`config.mk`:
```
export PLATFORM = ihp-sg13g2
export DESIGN_NAME = mem_bus_arbiter
export DESIGN_NICKNAME = d
export VERILOG_FILES = /design/src/rtl/mem_arb_pkg.sv /design/src/rtl/mem_arb_wait_cnt.sv /design/src/rtl/mem_bus_arbiter.sv
export SDC_FILE = /design/constraint.sdc
export NUM_CORES = 1
export LEC_CHECK = 0
export ABC_AREA = 1
export BUFFER_PORTS_ARGS = -buffer_cell sg13g2_buf_1
export CAP_MARGIN = 30
export CORE_ASPECT_RATIO = 0.5
export CORE_MARGIN = 20
export CORE_UTILIZATION = 30
export DETAILED_ROUTE_END_ITERATION = 10
export GPL_ROUTABILITY_DRIVEN = 1
export PLACE_DENSITY = 0.66
export SYNTH_ARGS = -nofsm -noshare
export SYNTH_HDL_FRONTEND = slang
export SYNTH_SLANG_ARGS = --single-unit
```
`constraint.sdc`:
```
create_clock -name clk -period 1.6 [get_ports clk]
set_clock_uncertainty 0.2 [all_clocks]
set_input_delay 0.08 -clock clk [delete_from_list [all_inputs] [get_ports clk]]
set_output_delay 0.08 -clock clk [all_outputs]
set_load 0.03 [all_outputs]
```
`src/rtl/mem_arb_pkg.sv`:
```
// Shared types and widths for the SRAM bus arbiter.
package mem_arb_pkg;

    localparam int ADDR_W = 16;
    localparam int DATA_W = 8;
    localparam int WAIT_W = 8;

    typedef enum logic [1:0] {
        ST_CPU    = 2'd0,
        ST_SETUP  = 2'd1,
        ST_STROBE = 2'd2,
        ST_DONE   = 2'd3
    } arb_state_t;

endpackage

```
`src/rtl/mem_arb_wait_cnt.sv`:
```
// Saturating wait counter with synchronous clear.
// term reports that the pending DMA request has waited long enough.
module mem_arb_wait_cnt
    import mem_arb_pkg::*;
#(
    parameter int MAX_WAIT = 8
) (
    input  logic clk,
    input  logic rst,
    input  logic inc,
    input  logic clr,
    output logic term
);

    localparam logic [WAIT_W-1:0] TERM_VAL = WAIT_W'(MAX_WAIT - 1);

    logic [WAIT_W-1:0] cnt_q;
    logic [WAIT_W-1:0] cnt_d;

    // Clear wins over increment; the count sticks at the terminal value.
    always_comb begin
        cnt_d = cnt_q;
        if (clr) begin
            cnt_d = '0;
        end else if (inc && (cnt_q != TERM_VAL)) begin
            cnt_d = cnt_q + WAIT_W'(1);
        end
    end

    // Count register.
    always_ff @(posedge clk or posedge rst) begin
        if (rst) begin
            cnt_q <= '0;
        end else begin
            cnt_q <= cnt_d;
        end
    end

    assign term = (cnt_q == TERM_VAL);

endmodule

```
`src/rtl/mem_bus_arbiter.sv`:
```
// Shares one asynchronous SRAM between the CPU (default owner, pass-through)
// and a DMA master that steals the bus for a fixed-length access.
//
// state  | meaning
// -------+-------------------------------------------------------------
// CPU    | CPU owns the bus, mem_* follow the CPU pins
// SETUP  | DMA address/data driven, both strobes high
// STROBE | DMA strobe low for STROBE_CYCLES cycles, read data captured last
// DONE   | strobes high, address held, dma_ack pulses
module mem_bus_arbiter
    import mem_arb_pkg::*;
#(
    parameter int STROBE_CYCLES = 1,
    parameter int MAX_WAIT      = 8
) (
    input  logic              clk,
    input  logic              rst,
    input  logic [ADDR_W-1:0] cpu_a,
    input  logic [DATA_W-1:0] cpu_wdata,
    input  logic              cpu_n_oe,
    input  logic              cpu_n_we,
    output logic [DATA_W-1:0] cpu_rdata,
    output logic              cpu_n_rdy,
    input  logic              dma_req,
    input  logic              dma_we,
    input  logic [ADDR_W-1:0] dma_a,
    input  logic [DATA_W-1:0] dma_wdata,
    output logic              dma_ack,
    output logic [DATA_W-1:0] dma_rdata,
    output logic [ADDR_W-1:0] mem_a,
    output logic [DATA_W-1:0] mem_wdata,
    input  logic [DATA_W-1:0] mem_rdata,
    output logic              mem_n_oe,
    output logic              mem_n_we,
    output logic              mem_d_oe
);

    arb_state_t        state_q, state_d;
    logic [3:0]        strb_cnt_q, strb_cnt_d;
    logic [DATA_W-1:0] rdata_q, rdata_d;
    logic              n_rdy_q, n_rdy_d;
    logic              wait_term;
    logic              grant;

    // A CPU write strobe is never cut; a busy CPU read is only preempted
    // once the request has waited out its budget.
    assign grant = (state_q == ST_CPU) && dma_req && cpu_n_we
                   && ((cpu_n_oe && cpu_n_we) || wait_term);

    mem_arb_wait_cnt #(
        .MAX_WAIT (MAX_WAIT)
    ) u_wait_cnt (
        .clk  (clk),
        .rst  (rst),
        .inc  ((state_q == ST_CPU) && dma_req && !grant),
        .clr  (grant),
        .term (wait_term)
    );

    // Next-state, strobe down-counter and DMA read capture.
    // DONE always returns to CPU, so the CPU gets at least one owned cycle.
    always_comb begin
        state_d    = state_q;
        strb_cnt_d = strb_cnt_q;
        rdata_d    = rdata_q;
        case (state_q)
            ST_CPU: begin
                if (grant) begin
                    state_d = ST_SETUP;
                end
            end
            ST_SETUP: begin
                state_d    = ST_STROBE;
                strb_cnt_d = 4'(STROBE_CYCLES - 1);
            end
            ST_STROBE: begin
                if (strb_cnt_q == 4'd0) begin
                    state_d = ST_DONE;
                    if (!dma_we) begin
                        rdata_d = mem_rdata;
                    end
                end else begin
                    strb_cnt_d = strb_cnt_q - 4'd1;
                end
            end
            ST_DONE: begin
                state_d = ST_CPU;
            end
            default: begin
                state_d = ST_CPU;
            end
        endcase
        n_rdy_d = (state_d != ST_CPU);
    end

    // Control registers; reset aborts any DMA access in flight.
    always_ff @(posedge clk or posedge rst) begin
        if (rst) begin
            state_q    <= ST_CPU;
            strb_cnt_q <= 4'd0;
            rdata_q    <= '0;
            n_rdy_q    <= 1'b0;
        end else begin
            state_q    <= state_d;
            strb_cnt_q <= strb_cnt_d;
            rdata_q    <= rdata_d;
            n_rdy_q    <= n_rdy_d;
        end
    end

    // Bus mux: CPU pass-through, or DMA address/data with a strobe only in STROBE.
    // Data stays driven through DONE so the write strobe rises with data valid.
    always_comb begin
        mem_a     = cpu_a;
        mem_wdata = cpu_wdata;
        mem_n_oe  = cpu_n_oe;
        mem_n_we  = cpu_n_we;
        mem_d_oe  = ~cpu_n_we;
        dma_ack   = 1'b0;
        if (state_q != ST_CPU) begin
            mem_a     = dma_a;
            mem_wdata = dma_wdata;
            mem_n_oe  = 1'b1;
            mem_n_we  = 1'b1;
            mem_d_oe  = dma_we;
            if (state_q == ST_STROBE) begin
                mem_n_oe = dma_we;
                mem_n_we = ~dma_we;
            end
            if (state_q == ST_DONE) begin
                dma_ack = 1'b1;
            end
        end
    end

    assign cpu_rdata = mem_rdata;
    assign cpu_n_rdy = n_rdy_q;
    assign dma_rdata = rdata_q;

endmodule

```
# After elaboration in Yosys (flattened, before gate mapping)
# Index checks and enable logic that the tools add are counted.
# totals
regBits	23
input_bits	62
output_inout_bits	45
wordCells	47
# classes
add_sub_neg	2
eq_ne	6
n_mux	16
bitwise_logic	2
reduce_logical	16
# ops
cell	count
2-to-1 mux 8 bit	3
2-to-1 mux 16 bit	1
adder 8 x 1 -> 8 bit (second input constant)	1
== test 8 x 3 -> 1 bit (second input constant)	1
inequality test 8 x 3 -> 1 bit (second input constant)	1
case mux 2 bit (4 select lines)	1
case mux 4 bit (2 select lines)	1
nonzero test 2 bit	4
2-to-1 mux 1 bit	7
logical AND 1 bit	6
== test 2 bit (second input constant)	2
logical NOT 4 bit	1
2-to-1 mux 2 bit	2
2-to-1 mux 4 bit	1
subtractor 4 x 1 -> 4 bit (second input constant)	1
AND reduction 3 bit	1
== test 2 x 1 -> 1 bit (second input constant)	1
logical NOT 2 bit	1
inequality test 2 bit (second input constant)	1
NOT 1 bit	2
AND reduction 2 bit	1
logical NOT 1 bit	1
logical OR 1 bit	1

# Logic depth before layout (Yosys ltp)
# Gate-level depths: netlist (run 1).
# depth
depth_word	9
ltp_mapped	10
mapped_depth_nobuf	10

# Cells and area by module
# Synthesis (run 1) repeated with hierarchy kept, for this count alone.
# unflattened
hier_cells	175
area_unflattened_um2	2638.1
# modules_own_cells
module	n_inst	cells_per_inst	area_per_inst_um2	seq_area_each_um2
mem_bus_arbiter	1	119	1832.5	734.8
mem_arb_wait_cnt	1	56	805.6	391.9

# Worst setup path before layout (run 1)
# OpenSTA, ideal clock, no wires.
# synth_path
path_kind	register to register
from	reg state_q[1]
to	reg rdata_q[0] (netlist: dma_rdata[0])
setup_ps	119
arrival_time_ps	871
required_time_ps	1281
path_slack_ps	409
path_stages_with_launch	7
n_path_buf	0
period_less_slack_ps	1191
path_cell_list	dfrbpq_1 -> inv_4 -> nor2_2 -> nand3b_1 -> nor2_2 -> nand2_2 -> mux2_1
# synth_via
elab_chain_len	2
# synth_rtl
item	line_no	rtl
start, declared	mem_bus_arbiter.sv:38	arb_state_t state_q, state_d;
start signal, assigned	mem_bus_arbiter.sv:104	state_q <= state_d;
== test 2 bit	mem_bus_arbiter.sv:66	case (state_q)
AND reduction 3 bit (no line)	--	
end signal, assigned	mem_bus_arbiter.sv:106	rdata_q <= rdata_d;
end, declared	mem_bus_arbiter.sv:40	logic [DATA_W-1:0] rdata_q, rdata_d;
# Every way passes these cells.
# A chain may end at the register's enable or synchronous reset.

# Final worst setup path (run 1)
# layout_path
from	reg state_q[1]
to	out mem_a[1]
# layout_via
elab_chain_len	2
# layout_rtl
item	line_no	rtl
nonzero test 2 bit	mem_bus_arbiter.sv:120	if (state_q != ST_CPU) begin
2-to-1 mux 16 bit	mem_bus_arbiter.sv:120	
end, declared	mem_bus_arbiter.sv:30	output logic [ADDR_W-1:0] mem_a,
# Every way passes these cells.

==> flow_summary.toml, run 1 <==
[setup_path]
rr_worst_depth = 8
timing.rr.start = "state_q[1]$_DFF_PP0_"
crit_end = "mem_a[1]"
crit_fanout = 8
crit_buf_inv = 3
cp_num_cells = 5
startpoint_type = "flop"
cp_data_required_time_ns = 1.32
critPathCaptureType = "output port"
rrSetupSlack_ns = 0.21
cpMostUsedCell = "buf_1"
slowest_stage = "dfrbpq_1"
rr_endpoint = "cpu_n_rdy$_DFF_PP0_"
crit_chain = "nor2_1 > buf_1 > buf_2 > mux2_1 > buf_1"
path_class = "flop to output port"
critical-path-max-stage-delay_ns = 0.22
cp-startpoint = "state_q[1]$_DFF_PP0_"
cp.arrival_ns = 1.17
crit_family = "buffers and inverters"

[sta]
hold_viol = 0
rsz0062_at_grt = "no"
finalSetupTns_ns = 0
setup_violations = 0
fmax_mhz = 687
relSlewSlack_pct = 91.1
layout_min_cycle_time_ns = 1.45
finalCritPeriodShare_pct = 90.9
drv_fanout = 0
drv_slew = 0
tightest_slew_ns = 0.224
worst_slack_ns = 0.145

[floorplanning]
initial_core_util_pct = 32.2
fp.coreArea_mm2 = 0.00781
die_h_um = 105
taps = 0
io_pins = 107
num_rows = 16
die_w_um = 170
die_area_mm2 = 0.0178

[synth]
ys_seq_elements = 23
synth-main-ff-cell = "dfrbpq_1"
synth_area_leader_cell = "dfrbpq_1"
ys_top_cells_by_count = "32 x mux2_1, 23 x dfrbpq_1, 21 x inv_1, 19 x nand2_1, 9 x buf_1"
synth.area.top_cells = "dfrbpq_1 45%, mux2_1 23%, nand2_1 5.5%"
synth.most_common_cell = "mux2_1"
synth_cell_types = 22
syn_nets = 218
synth_top_area_share_pct = 44.8
yosysWarnings = 1
synth_area_mm2 = 0.00252
seq_area_frac_synth_pct = 44.8
syn_inst = 156
avgSynthCellArea_um2 = 16.1

[route]
wire_per_inst_um = 25.5
dr.pass1.iters = 4
drcViolationCount = 0
via_count = 1397
drt_wl_total_mm = 7.04
drt_iter0_drc = 60
viasPerCell = 5.06
ant_nets = 0

[clock_tree]
cts.sinks = 23
cts_setup_buffers = 0
htree_levels = 2
numCtsBuffers = 5
clockBufferDepth = 2
clk_pin_slew_ns = 0.04
cts_tree = "built"
clkLatencyLatePin_ns = 0.19
root_buffer = "buf_4"

[global_route]
grt_antenna_before_repair = 0
grt_pass1_vias = 1444
grt_overflow = 0
grtUsageTotal_pct = 5.34
grt_max_degree = 9
grt_first_pass_wirelength_mm = 10.5

[finish]
nets = 339
finish.utilization_pct = 45.2
fillers = 470
area_delta_synth_final_pct = 40.2
n_antenna_cell = 0
drive_gt1_share_pct = 5.07
finish.instance_area_mm2 = 0.00353

[power]
p_leak_nw = 288
power.density_mw_per_mm2 = 838
ir_worst_vdd_uv = 8140

[place]
dpl_worst_slack_ns = 0.277
dpl_cell_area_mm2 = 0.00328
port_buffers = 106
gp_congestion = 0.620
dp_hpwl_mm = 6.11

[hold_path]
hp-class = "primary input to async pin"

[job]
drv_cap = 0

[run_status]
status = "complete, no violations"
layout by cell type (no fill, tap or decap):
cell type,n
and2_1,1
buf_4,5
dfrbpq_1,23
buf_1,112
nand4_1,1
a21oi_1,6
inv_1,22
nor3_1,1
nand3_1,7
nand2_2,2
a22oi_1,3
inv_4,1
xnor2_1,2
nand3b_1,1
mux2_1,32
and3_1,1
buf_2,3
o21ai_1,7
buf_8,1
nor2_2,2
dlygate4sd3_1,10
nor2_1,8
nand2_1,19
nand2b_1,4
nor2b_1,2
through the flow:
step	hold WS (ns)	power, mW	cells
final	0.000472	2.96	276
after global routing	0.0118	3.12	276
after CTS	0.0178	2.97	276
after detailed placement	0.0804	2.71	260
after global placement	0.0788	2.68	260
after floorplan	0.0113	2.30	156
worst register-to-register path: cells and delay by family, from the launching register on:
kind          cells  stage delay [ns]
simple gates      5             0.37
flops             1             0.22
buf+inv           3             0.49
cell families after synthesis:
logic type / count (synthesis) / share of synthesized area (%)
AOI/OAI and AO/OA: 16 / 5.98
muxes: 32 / 23.1
DFF: 23 / 44.8
xor gates and xnor gates: 2 / 1.15
buffers and inverters: 34 / 8.65
and+or+nand+nor: 49 / 16.4
where the power goes:
group	internal (mW)	total, mW	switching, mW
clock network	0.117	0.237	0.120
registers	1.12	1.21	0.0965
logic	0.623	1.51	0.886
layout make-up:
cell class | instances | area [um^2] | share of cell area (%)
Clock inverter | 1 | 5.44 | 0.154
Clock buffer | 5 | 72.6 | 2.06
Sequential cell | 23 | 1130 | 31.9
Timing Repair Buffer | 126 | 1030 | 29.1
Multi-Input combinational cell | 99 | 1170 | 33.2
Inverter | 22 | 125 | 3.55
routing by layer:
layer,track usage [%],up-vias,wire length [um]
Metal1,-,761,-
Metal2,15.6,616,4300
Metal3,6.94,20,2610
Metal4,0,0,118
Metal5,0,-,0
what timing repair did:
item                                    4_1_cts  5_1_grt
hold endpoints to repair                     10        0
hold buffers                                 10        0
resized for setup                             0        3
endpoints found under the setup margin        0       12
worst min path at each step:
stage | to | from | depth (start not counted)
global route | dma_rdata[2]$_DFFE_PP0P_ | rst | 2
detailed placement | dma_rdata[2]$_DFFE_PP0P_ | mem_rdata[2] | 2
global placement | dma_rdata[1]$_DFFE_PP0P_ | mem_rdata[1] | 2
finish | dma_rdata[1]$_DFFE_PP0P_ | rst | 2
floorplan | dma_rdata[0]$_DFFE_PP0P_ | mem_rdata[0] | 1
CTS | dma_rdata[1]$_DFFE_PP0P_ | rst | 2
state kept, by name, indices dropped and copies added, names as in the netlist:
signal and count:
dma_rdata 8, u_wait_cnt.cnt_q 8, strb_cnt_q 4, state_q 2, cpu_n_rdy 1
No activity file was read; power rests on OpenSTA's default activity.
==> run 2, diff against run 1 <==
- CAP_MARGIN: 30 -> 20
- CORE_MARGIN: 20 -> unset
- MAX_ROUTING_LAYER: unset -> Metal4
==> flow_summary.toml, run 2 (same netlist as run 1, synthesis figures left out) <==
[floorplanning]
io_pins = 107
taps = 0
die_w_um = 165
fp.coreArea_mm2 = 0.00781
die_area_mm2 = 0.0164
die_h_um = 99.8
num_rows = 16
initial_core_util_pct = 32.2

[run_status]
status = "complete, no violations"

[global_route]
grt_first_pass_wirelength_mm = 10.0
grt_antenna_before_repair = 0
grtUsageTotal_pct = 7.65
grt_max_degree = 9
grt_pass1_vias = 1470
grt_overflow = 0

[sta]
finalSetupTns_ns = 0
relSlewSlack_pct = 91.0
rsz0062_at_grt = "no"
hold_viol = 0
drv_fanout = 0
drv_slew = 0
finalCritPeriodShare_pct = 91.9
worst_slack_ns = 0.130
tightest_slew_ns = 0.225
setup_violations = 0
layout_min_cycle_time_ns = 1.47
fmax_mhz = 680

[clock_tree]
clk_pin_slew_ns = 0.04
cts_setup_buffers = 0
htree_levels = 2
cts_tree = "built"
clockBufferDepth = 2
numCtsBuffers = 5
clkLatencyLatePin_ns = 0.19
cts.sinks = 23
root_buffer = "buf_4"

[power]
switching_share_pct = 37.5
p_leak_nw = 286
power.density_mw_per_mm2 = 843
p_switching_mw = 1.10
power_mw = 2.93
ir_worst_vdd_uv = 4390
p_seq_share_pct = 41.3
pwr-share-clk_pct = 8.1
power.internal_mw = 1.83
power_frac_comb_pct = 50.6

[hold_path]
hp-class = "primary input to async pin"

[place]
dp_hpwl_mm = 5.80
gp_congestion = 0.614
dpl_worst_slack_ns = 0.243
port_buffers = 106

[finish]
fillers = 492
layout_common_cells = "111 x buf_1, 32 x mux2_1, 23 x dfrbpq_1, 22 x inv_1, 19 x nand2_1"
nets = 336
final_common_cell = "buf_1"
area_delta_synth_final_pct = 38.1
drive_gt1_share_pct = 5.13
finish.utilization_pct = 44.5
n_antenna_cell = 0

[route]
via_count = 1401
ant_nets = 0
viasPerCell = 5.13
wire_per_inst_um = 24.9
dr.pass1.iters = 4
drt_iter0_drc = 71
drt_wl_total_mm = 6.81
drcViolationCount = 0

[setup_path]
critPathCaptureType = "output port"
startpoint_type = "flop"
rrSetupSlack_ns = 0.24
cp_data_required_time_ns = 1.32
rr_endpoint = "dma_rdata[6]$_DFFE_PP0P_"
crit_fanout = 8
rr_worst_depth = 6
cp.arrival_ns = 1.19
path_class = "flop to output port"
timing.rr.start = "state_q[1]$_DFF_PP0_"

[job]
drv_cap = 0
run 2: changes by cell type in the layout (fill, tap and decap cells not counted):
| cell | delta |
|---|---|
| buf_2 | +1 |
| dlygate4sd3_1 | -2 |
| buf_8 | -1 |
| buf_1 | -1 |
run 2: how the worst max path moves through the flow:
| stage | startpoint | end | slack [ns] | cells past startpoint |
|---|---|---|---|---|
| floorplan | state_q[1]$_DFF_PP0_ | dma_rdata[0]$_DFFE_PP0P_ | 0.41 | 6 |
| global placement | state_q[1]$_DFF_PP0_ | dma_rdata[0]$_DFFE_PP0P_ | 0.29 | 6 |
| detailed placement | state_q[1]$_DFF_PP0_ | mem_wdata[6] | 0.24 | 5 |
| CTS | state_q[1]$_DFF_PP0_ | mem_wdata[6] | 0.03 | 5 |
| global route | state_q[1]$_DFF_PP0_ | mem_a[15] | 0.05 | 5 |
| finish | state_q[1]$_DFF_PP0_ | mem_wdata[2] | 0.13 | 5 |
run 2: area by class of cell:
| class | instances | area, um^2 | share of cell area, % |
|---|---|---|---|
| Clock inverter | 1 | 5.44 | 0.157 |
| Sequential cell | 23 | 1130 | 32.4 |
| Multi-Input combinational cell | 99 | 1170 | 33.7 |
| Inverter | 22 | 125 | 3.60 |
| Clock buffer | 5 | 72.6 | 2.09 |
| Timing Repair Buffer | 123 | 973 | 28.0 |
run 2: timing repair:
| item | CTS | global route |
|---|---|---|
| endpoints found under the setup margin | 0 | 20 |
| gates resized for setup | 0 | 3 |
| hold buffers | 8 | 0 |
| endpoints found under the hold margin | 8 | 0 |
run 2: stage by stage:
step                cells  hold WS [ns]  area, um^2
CTS                   273       0.00628        3470
global placement      259        0.0800        3260
finish                273       0.00676        3470
global route          273        0.0189        3470
detailed placement    259        0.0822        3260
floorplan             156        0.0113        2520
run 2: power groups by stage:
stage	clock [mW]	combinational, mW	sequential (mW)
floorplan	0	0.997	1.31
global placement	0	1.44	1.21
detailed placement	0	1.46	1.22
CTS	0.243	1.48	1.21
global route	0.264	1.60	1.23
finish	0.237	1.48	1.21
run 2: routing by layer:
layer	track usage (%)	vias to the layer above	wire length (um)
Metal5	-	-	0
Metal4	0	0	60
Metal3	6.80	19	2390
Metal2	16.5	621	4360
Metal1	-	761	-
run 2: worst max-delay path: stages (launching register included):
cell and delay [ns]:
dfrbpq_1 0.22, nor2_1 0.08, buf_1 0.18, buf_2 0.19, mux2_1 0.18, buf_1 0.15
